**src/rtl/serial_frame_rx.sv**
```systemverilog
// serial_frame_rx: strobed serial frame receiver (start '1', DW data bits, [even parity], stop '0').
// Latency: word and error pulses appear the cycle after the stop bit is sampled.
// Backpressure: one output register; a word completing while it is still held is dropped with ovr_err.
// Optional parity bit: define SERIAL_FRAME_RX_PARITY_EN to add the PARITY state (even parity).
module serial_frame_rx #(
  parameter int DW        = 4,
  parameter bit MSB_FIRST = 1'b1
) (
  input  logic          clk,
  input  logic          rst,
  input  logic          sin,
  input  logic          sin_vld,
  output logic [DW-1:0] dout,
  output logic          dout_vld,
  input  logic          dout_rdy,
  output logic          busy,
  output logic          frm_err,
  output logic          par_err,
  output logic          ovr_err
);

  // Counter only has to reach DW-1, so clog2(DW) bits are enough for DW in 2..16.
  localparam int CW = (DW > 1) ? $clog2(DW) : 1;

  typedef enum logic [1:0] {
    IDLE   = 2'd0,
    DATA   = 2'd1,
    PARITY = 2'd2,
    STOP   = 2'd3
  } state_t;

  state_t        state;
  state_t        state_nxt;
  logic [CW-1:0] cnt;
  logic [CW-1:0] cnt_nxt;
  logic [DW-1:0] sr;
  logic [DW-1:0] sr_nxt;
  logic          push;
  logic          frm_nxt;
  logic          par_nxt;

`ifdef SERIAL_FRAME_RX_PARITY_EN
  logic          par_bit;
  logic          par_bit_nxt;
`endif

  // Receive state register: FSM state, data bit counter and shift register.
  always_ff @(posedge clk or posedge rst) begin
    if (rst) begin
      state <= IDLE;
      cnt   <= '0;
      sr    <= '0;
    end else begin
      state <= state_nxt;
      cnt   <= cnt_nxt;
      sr    <= sr_nxt;
    end
  end

`ifdef SERIAL_FRAME_RX_PARITY_EN
  // Captured parity bit, held from the PARITY strobe until the stop bit is judged.
  always_ff @(posedge clk or posedge rst) begin
    if (rst) begin
      par_bit <= 1'b0;
    end else begin
      par_bit <= par_bit_nxt;
    end
  end
`endif

  // Next-state logic; nothing moves unless the bit strobe is high.
  always_comb begin
    state_nxt = state;
    cnt_nxt   = cnt;
    sr_nxt    = sr;
    push      = 1'b0;
    frm_nxt   = 1'b0;
    par_nxt   = 1'b0;
`ifdef SERIAL_FRAME_RX_PARITY_EN
    par_bit_nxt = par_bit;
`endif
    if (sin_vld) begin
      case (state)
        IDLE: begin
          if (sin) begin
            state_nxt = DATA;
            cnt_nxt   = '0;
          end
        end
        DATA: begin
          // MSB-first shifts left so the first bit ends in dout[DW-1];
          // LSB-first shifts right so the first bit ends in dout[0].
          if (MSB_FIRST) begin
            sr_nxt = {sr[DW-2:0], sin};
          end else begin
            sr_nxt = {sin, sr[DW-1:1]};
          end
          cnt_nxt = cnt + CW'(1);
          if (cnt == CW'(DW - 1)) begin
            cnt_nxt = '0;
`ifdef SERIAL_FRAME_RX_PARITY_EN
            state_nxt = PARITY;
`else
            state_nxt = STOP;
`endif
          end
        end
        PARITY: begin
`ifdef SERIAL_FRAME_RX_PARITY_EN
          par_bit_nxt = sin;
`endif
          state_nxt = STOP;
        end
        STOP: begin
          // Framing error outranks parity error, so at most one flag fires per frame.
          state_nxt = IDLE;
          if (sin) begin
            frm_nxt = 1'b1;
          end
`ifdef SERIAL_FRAME_RX_PARITY_EN
          else if (^{sr, par_bit}) begin
            par_nxt = 1'b1;
          end
`endif
          else begin
            push = 1'b1;
          end
        end
        default: begin
          state_nxt = IDLE;
        end
      endcase
    end
  end

  // Output word register with valid/ready handshake and registered error pulses.
  always_ff @(posedge clk or posedge rst) begin
    if (rst) begin
      dout     <= '0;
      dout_vld <= 1'b0;
      frm_err  <= 1'b0;
      ovr_err  <= 1'b0;
    end else begin
      frm_err <= frm_nxt;
      ovr_err <= 1'b0;
      if (push) begin
        // A consumer accepting on this same edge frees the slot for the new word.
        if (dout_vld && !dout_rdy) begin
          ovr_err <= 1'b1;
        end else begin
          dout     <= sr;
          dout_vld <= 1'b1;
        end
      end else if (dout_vld && dout_rdy) begin
        dout_vld <= 1'b0;
      end
    end
  end

`ifdef SERIAL_FRAME_RX_PARITY_EN
  // Registered parity error pulse.
  always_ff @(posedge clk or posedge rst) begin
    if (rst) begin
      par_err <= 1'b0;
    end else begin
      par_err <= par_nxt;
    end
  end
`else
  assign par_err = 1'b0;
  logic unused_par;
  assign unused_par = par_nxt;
`endif

  assign busy = (state != IDLE);

endmodule

```
**config.mk**
```make
export PLATFORM = asap7
export DESIGN_NAME = serial_frame_rx
export DESIGN_NICKNAME = d
export VERILOG_FILES = /design/src/rtl/serial_frame_rx.sv
export SDC_FILE = /design/constraint.sdc
export NUM_CORES = 1
export LEC_CHECK = 0
export ABC_AREA = 1
export BUFFER_PORTS_ARGS = -buffer_cell BUFx2_ASAP7_75t_R
export CAP_MARGIN = 20
export CORE_UTILIZATION = 55
export CORNER = TC
export DETAILED_ROUTE_END_ITERATION = 6
export MAX_ROUTING_LAYER = M5
export PLACE_DENSITY = 0.84
export SKIP_CTS_REPAIR_TIMING = 1
export SYNTH_ARGS = -nofsm -noshare
export SYNTH_HDL_FRONTEND = slang
export SYNTH_SLANG_ARGS = --single-unit
export TNS_END_PERCENT = 10
```
**constraint.sdc**
```tcl
# times in ps, capacitances in fF
create_clock -name clk -period 240 [get_ports clk]
set_input_delay 12 -clock clk [delete_from_list [all_inputs] [get_ports clk]]
set_output_delay 12 -clock clk [all_outputs]
set_load 1 [all_outputs]
```
==> metrics.txt, run 1 <==
Max Cap Viol 0; clock-pin slew on the worst setup and hold paths 27 ps; Clock Latency Late Sink 43 ps; outcome finished, final reports clean; share of cells above drive strength 1 28.0%; CP Buf/Inv Count 1; Mean Syn Cell Area 0.150 sq um; first-pass GRT wire length 275 um; post-synthesis sequential area ratio 50.5%; Sequential Area 5.69 sq um; Max Clock Freq 4.55 GHz; CP max stage cell DFFASRHQNx1; violation count after the first detailed-routing iteration 10; Final period util 91.6%; leakage power 8.64 nW; Max Slew Vio Count 0; Synth Warn # 1; number of setup violations in the final report 0; TritonRoute pass-1 iters 2; CTS buffer count 3; worst-margin pin slew 126 ps; CP max stage delay 93 ps; Row Count 16; library cells used by synthesis 20; total core area 19.4 sq um; placer's final routability congestion estimate 0.527; synth top area cells DFFASRHQNx1 (51%), OAI21x1 (16%), NAND2x1 (6.2%); largest net degree at the start of global routing 16; Final Hold Fails 0; Clock Path Buffers 2; pre-CTS WS 27.7 ps; Buffers on Ports 12; antenna-violating nets left 0; CTS tree built; die area 42.5 sq um; dpl hpwl 116 um; post-synth top area share 50.5%; CP top delay family flip-flops; post-synthesis async set-or-reset flop share 100%; vias in the first global route 671; Top Ports 14; die height 6.52 um; GRT Overall Usage 6.64%; post-route setup TNS 0 ps; CP Max Fanout 8; maximum vdd ir drop 0.00795 V; average wire per standard cell 1.08 um; crit-path cells INVx3, NAND2x2, NOR2x2, NAND2x1, OA21x2; # clock sinks 15; H-tree levels 1; Root Buffer Master BUFx2; final wirelength 150 um; Worst Hold Class input pin to flip-flop; area of the multi-input gates 4.61 sq um; post-route setup slack 20.1 ps; post-synth top area cell DFFASRHQNx1; synthesized area 11.3 sq um; Area Growth Syn to Fin 26.6%; total congestion overflow 0; # DRC 0; Required @ worst endpoint 267 ps; fin nets 113; RSZ-0062 raised after global routing false; # diodes 0; Slew HR 60.7%; crit path kind flip-flop to flip-flop; Layout fillers 96; Startpoint Class flip-flop; WHS 3.50 ps; Die X 6.52 um; post-synthesis register bit count 15; Arrival @ worst endpoint 247 ps; Post-synth top flop DFFASRHQNx1; PD cells 24200 nW/um^2; via count 679; endpoint class of the critical path flip-flop; Syn Inst Count 75; clock skew 3.11 ps; effective utilization at floorplan 58.1%; vias per inst 4.88; post-layout min period 220 ps
## worst paths after layout
| kind | slack [ps] | cells after the start | start | endpoint |
|---|---|---|---|---|
| setup / recovery | 20 | 5 | state[0]$_DFFE_PP0P_ | sr[2]$_DFFE_PP0P_ |
| hold / removal | 3 | 3 | sin_vld | state[0]$_DFFE_PP0P_ |
| setup reg to reg | 20 | 5 | state[0]$_DFFE_PP0P_ | sr[2]$_DFFE_PP0P_ |
| hold reg to reg | 55 | 1 | sr[2]$_DFFE_PP0P_ | dout[2]$_DFFE_PP0P_ |
| max in group asynchronous | 203 | 3 | rst | dout[3]$_DFFE_PP0P_ |
| min in group asynchronous | 10 | 3 | rst | dout_vld$_DFFE_PP0P_ |
## sequential cells by signal (all words and copies together) (netlist names)
signal,cells
sr,4
dout_vld,1
state,2
ovr_err,1
dout,4
frm_err,1
cnt,2
## metrics by stage
| stage | total power [mW] | instances | instance area (sq um) | util, % |
|---|---|---|---|---|
| after floorplan | 0.265 | 89 | 11.9 | - |
| after global placement | 0.291 | 132 | 13.6 | 70.3 |
| after detailed placement | 0.292 | 132 | 13.6 | 70.3 |
| after CTS | 0.345 | 136 | 14.0 | 72.4 |
| after global routing | 0.360 | 139 | 14.2 | 73.6 |
| final | 0.344 | 139 | 14.2 | 73.6 |
## area by class of cell
type                    instances  area share [%]
clock buffers                   4            2.97
inverters                      16            5.63
multi-input cells              41            32.3
flip-flops and latches         15            39.9
well taps                      32            6.55
tie cells                      16            4.91
repair buffers                 15            7.68
## metal layers
metal / share of wire, % / routed length [um] / track usage [%] / vias to the layer above
M4: 7.3 / 11 / 2.20 / 10
M1: - / - / - / 278
M6: 0 / 0 / - / 0
M2: 39 / 58 / 10.8 / 361
M5: 4.0 / 6 / 2.25 / 0
M7: 0 / 0 / - / -
M3: 49 / 73 / 9.80 / 30
## cells in the final DEF, fill, tap and decap left out, drive strengths merged, types with 2 or more instances in the layout
cell	Yosys	layout
NAND2	11	11
DFFASRHQN	15	15
TIEHI	1	15
NOR2	6	6
BUF	1	19
OR3	2	2
OAI21	15	15
INV	16	16
## synth_stat cells (2+ instances only)
library cell / n
NAND2x2: 3
NOR2x2: 3
OAI21x1: 15
INVx3: 2
DFFASRHQNx1: 15
OR3x1: 2
NAND2x1: 8
NOR2x1: 3
INVx1: 13
## worst min-delay path: stages
cell and delay [ps]:
BUFx2 14, BUFx2 25, AOI22x1 13
## where the power goes
group          internal (mW)  switching, mW  total, mW
combinational         0.0590         0.0850      0.144
clock                 0.0303         0.0240     0.0543
sequential             0.111         0.0346      0.146
total                  0.201          0.144      0.344
## kinds of logic (layout without fill, tap and decap cells)
family / after synthesis / in the layout / share of synthesized area, %
buf+inv: 17 / 35 / 7.77
flops: 15 / 15 / 50.5
compound gates: 19 / 19 / 20.1
other cells: 2 / 16 / 0.777
simple gates: 22 / 22 / 20.9
(Power assumes the default switching activity.)
==> run 2, diff against run 1 <==
Settings changed: ABC_AREA 1 to not set, CORE_UTILIZATION 55 to 54, PLACE_DENSITY 0.84 to 0.83.
==> run 2 against run 1 <==
- utilization is 1.9 points lower
- synthesized area is 5.2% lower
- largest power group unchanged
- critical path type unchanged
- largest cell class unchanged
- highest routed layer unchanged
- clock skew is 0.77 ps lower
- critical endpoint is now dout[3]$_DFFE_PP0P_
- combinational power is 13% lower
==> metrics.txt, run 2 <==
M2 Usage GRT 10.7% (-0.065 points); Worst Hold Class input pin to flip-flop; post-synth top area share 53.3% (+2.8 points); internal power 0.188 mW (-6.4%); vias per inst 5.27 (+7.9%); post-synthesis sequential area ratio 53.3% (+2.8 points); outcome finished, final reports clean; placer's final routability congestion estimate 0.514 (-2.6%); via count 717 (+5.6%); RSZ-0062 raised after global routing false; CP Max Fanout 4 (-4); post-route setup TNS 0 ps (unchanged); endpoint class of the critical path flip-flop; number of setup violations in the final report 0 (unchanged); Synth Warn # 1 (unchanged); post-synthesis async set-or-reset flop share 100% (unchanged); post-route setup slack 33.2 ps (+13.1 ps); Comb pwr share 41.4% (-0.4 points); Post-synth top flop DFFASRHQNx1; Placed Instance Area 13.0 sq um (-4.7%); crit path kind flip-flop to flip-flop; Sequential Area 5.69 sq um (unchanged); leakage power 8.84 nW (+2.3%); Required @ worst endpoint 265 ps (-2 ps); Max Clock Freq 4.84 GHz (+6.3%); pre-CTS WS 33.1 ps (+5.33 ps); # clock sinks 15 (unchanged); # diodes 0 (unchanged); CTS buffer count 3 (unchanged); share of cells above drive strength 1 32.7% (+4.7 points); die height 6.45 um (-1.2%); Final Hold Fails 0 (unchanged); most common cell in the netlist DFFASRHQNx1; dpl hpwl 130 um (+12%); synth cell count leaders DFFASRHQNx1 (15), INVx1 (12), AOI21x1 (7); synth top area cells DFFASRHQNx1 (53%), AOI21x1 (7.7%), INVx1 (4.9%); GR Util M4 2.22% (+0.022 points); Slew HR 61.0% (+0.28 points); maximum vdd ir drop 0.00704 V (-11%); Die X 6.45 um (-1.2%); post-synthesis register bit count 15 (unchanged); Syn Inst Count 71 (-5.3%); sequential power share 45.7% (+3.3 points); Top Ports 14 (unchanged); gr busiest metal M3; violation count after the first detailed-routing iteration 10 (unchanged); total core area 18.9 sq um (-2.4%); first-pass GRT wire length 289 um (+5.1%); commonest non-fill, non-tap cell in the layout BUFx2; Clock Latency Late Sink 42 ps (about the same); H-tree levels 1 (unchanged); PD cells 22400 nW/um^2 (-7.1%); switching part of the total 38.2% (-3.5 points); Root Buffer Master BUFx2; Startpoint Class flip-flop; most frequent cells in the layout BUFx2 (20), DFFASRHQNx1 (15), TIEHIx1 (15); fin nets 110 (-2.7%); TritonRoute pass-1 iters 2 (unchanged); Mean Syn Cell Area 0.150 sq um (+0.16%); placed cell count 128 (-3.0%); WHS 10.1 ps (+6.59 ps); Max Slew Vio Count 0 (unchanged); Row Count 16 (unchanged); Area Growth Syn to Fin 26.9%; Layout fillers 101 (+5.2%); clock skew 2.33 ps (-0.774 ps); Largest regs dout: 4 flops, sr: 4 flops; Util after Layout 71.7% (-1.9 points); post-synth top area cell DFFASRHQNx1; antenna-violating nets left 0 (unchanged); total congestion overflow 0 (unchanged); Non-Filler Instances 136 (-2.2%); Arrival @ worst endpoint 232 ps (-15 ps); Psw 0.116 mW (-19%); CTS tree built; Max Cap Viol 0 (unchanged); worst-margin pin slew 125 ps (-0.882 ps); area of the multi-input gates 3.95 sq um (-14%); post-layout min period 207 ps (-13.1 ps); clock-pin slew on the worst setup and hold paths 25 ps (-2 ps); Clock Path Buffers 2 (unchanged); Clock power frac 12.9% (-2.9 points); Buffers on Ports 12 (unchanged); largest net degree at the start of global routing 16 (unchanged); # DRC 0 (unchanged); average wire per standard cell 1.24 um (+14%); GRT Overall Usage 7.16% (+0.52 points); effective utilization at floorplan 56.5% (-1.7 points); synthesized area 10.7 sq um (-5.2%); die area 41.5 sq um (-2.4%); library cells used by synthesis 23 (+15%); vias in the first global route 680 (+1.3%); GR Layer Usage M3 11.2% (+1.4 points); Total Power 0.304 mW (-12%); Final period util 86.2% (-5.5 points); Finished Cell Area 13.5 sq um (-4.9%); final wirelength 168 um (+12%)
-- run 2: cell count changes after synthesis, moves of 2 or more --
cell,before,now
OA21x2,1,3
AND2x2,1,5
INVx3,2,0
NAND2x1,8,3
NAND2x2,3,1
NOR2x2,3,0
AOI21x1,0,7
OAI21x1,15,3
AND3x1,1,5
-- run 2: critical path, stage by stage, from the launching register on --
cell and delay [ps]:
DFFASRHQNx1 68, NOR2x1 23, OR5x1 60, AND2x2 27, AOI21x1 12
-- run 2: cell families (layout without fill, tap and decap cells) --
| family | count (synthesis) | count (layout) | synth area share [%] |
|---|---|---|---|
| and+or+nand+nor | 21 | 21 | 18.6 |
| AOI/OAI and AO/OA | 17 | 17 | 18.4 |
| buffers and inverters | 16 | 35 | 8.88 |
| DFF | 15 | 15 | 53.3 |
| other | 2 | 16 | 0.820 |
-- run 2: power by group through the flow --
stage | registers (mW) | logic, mW | clock network, mW
floorplan | 0.133 | 0.110 | 0
global placement | 0.141 | 0.122 | 0
detailed placement | 0.141 | 0.125 | 0
CTS | 0.139 | 0.125 | 0.0397
global route | 0.141 | 0.132 | 0.0420
finish | 0.139 | 0.126 | 0.0391
-- run 2: final timing paths --
path                                   endpoint                  from  cells after the start  slack [ps]
min in group asynchronous   dout[0]$_DFFE_PP0P_                   rst                      3          12
max in group asynchronous  state[1]$_DFFE_PP0P_                   rst                      3         202
min reg2reg                 dout[3]$_DFFE_PP0P_     sr[3]$_DFFE_PP0P_                      1          59
max                         dout[3]$_DFFE_PP0P_  dout_vld$_DFFE_PP0P_                      4          33
min                           frm_err$_DFF_PP0_                   sin                      3          10
max reg2reg                 dout[3]$_DFFE_PP0P_  dout_vld$_DFFE_PP0P_                      4          33
-- run 2: metal layers --
layer  routed length (um)  vias to the layer above  part of all wire, %
M4                     14                       11                  8.3
M1                      -                      275                    -
M6                      0                        0                    0
M5                     10                        0                  6.0
M2                     59                      386                   35
M7                      0                        -                    0
M3                     83                       45                   49
-- run 2: layout make-up --
class / instances / area share [%]
inverter: 13 / 4.74
timing repair buffer: 18 / 9.90
clock buffer: 4 / 2.15
multi-input combinational: 38 / 29.2
sequential: 15 / 42.0
tap: 32 / 6.89
tie: 16 / 5.17
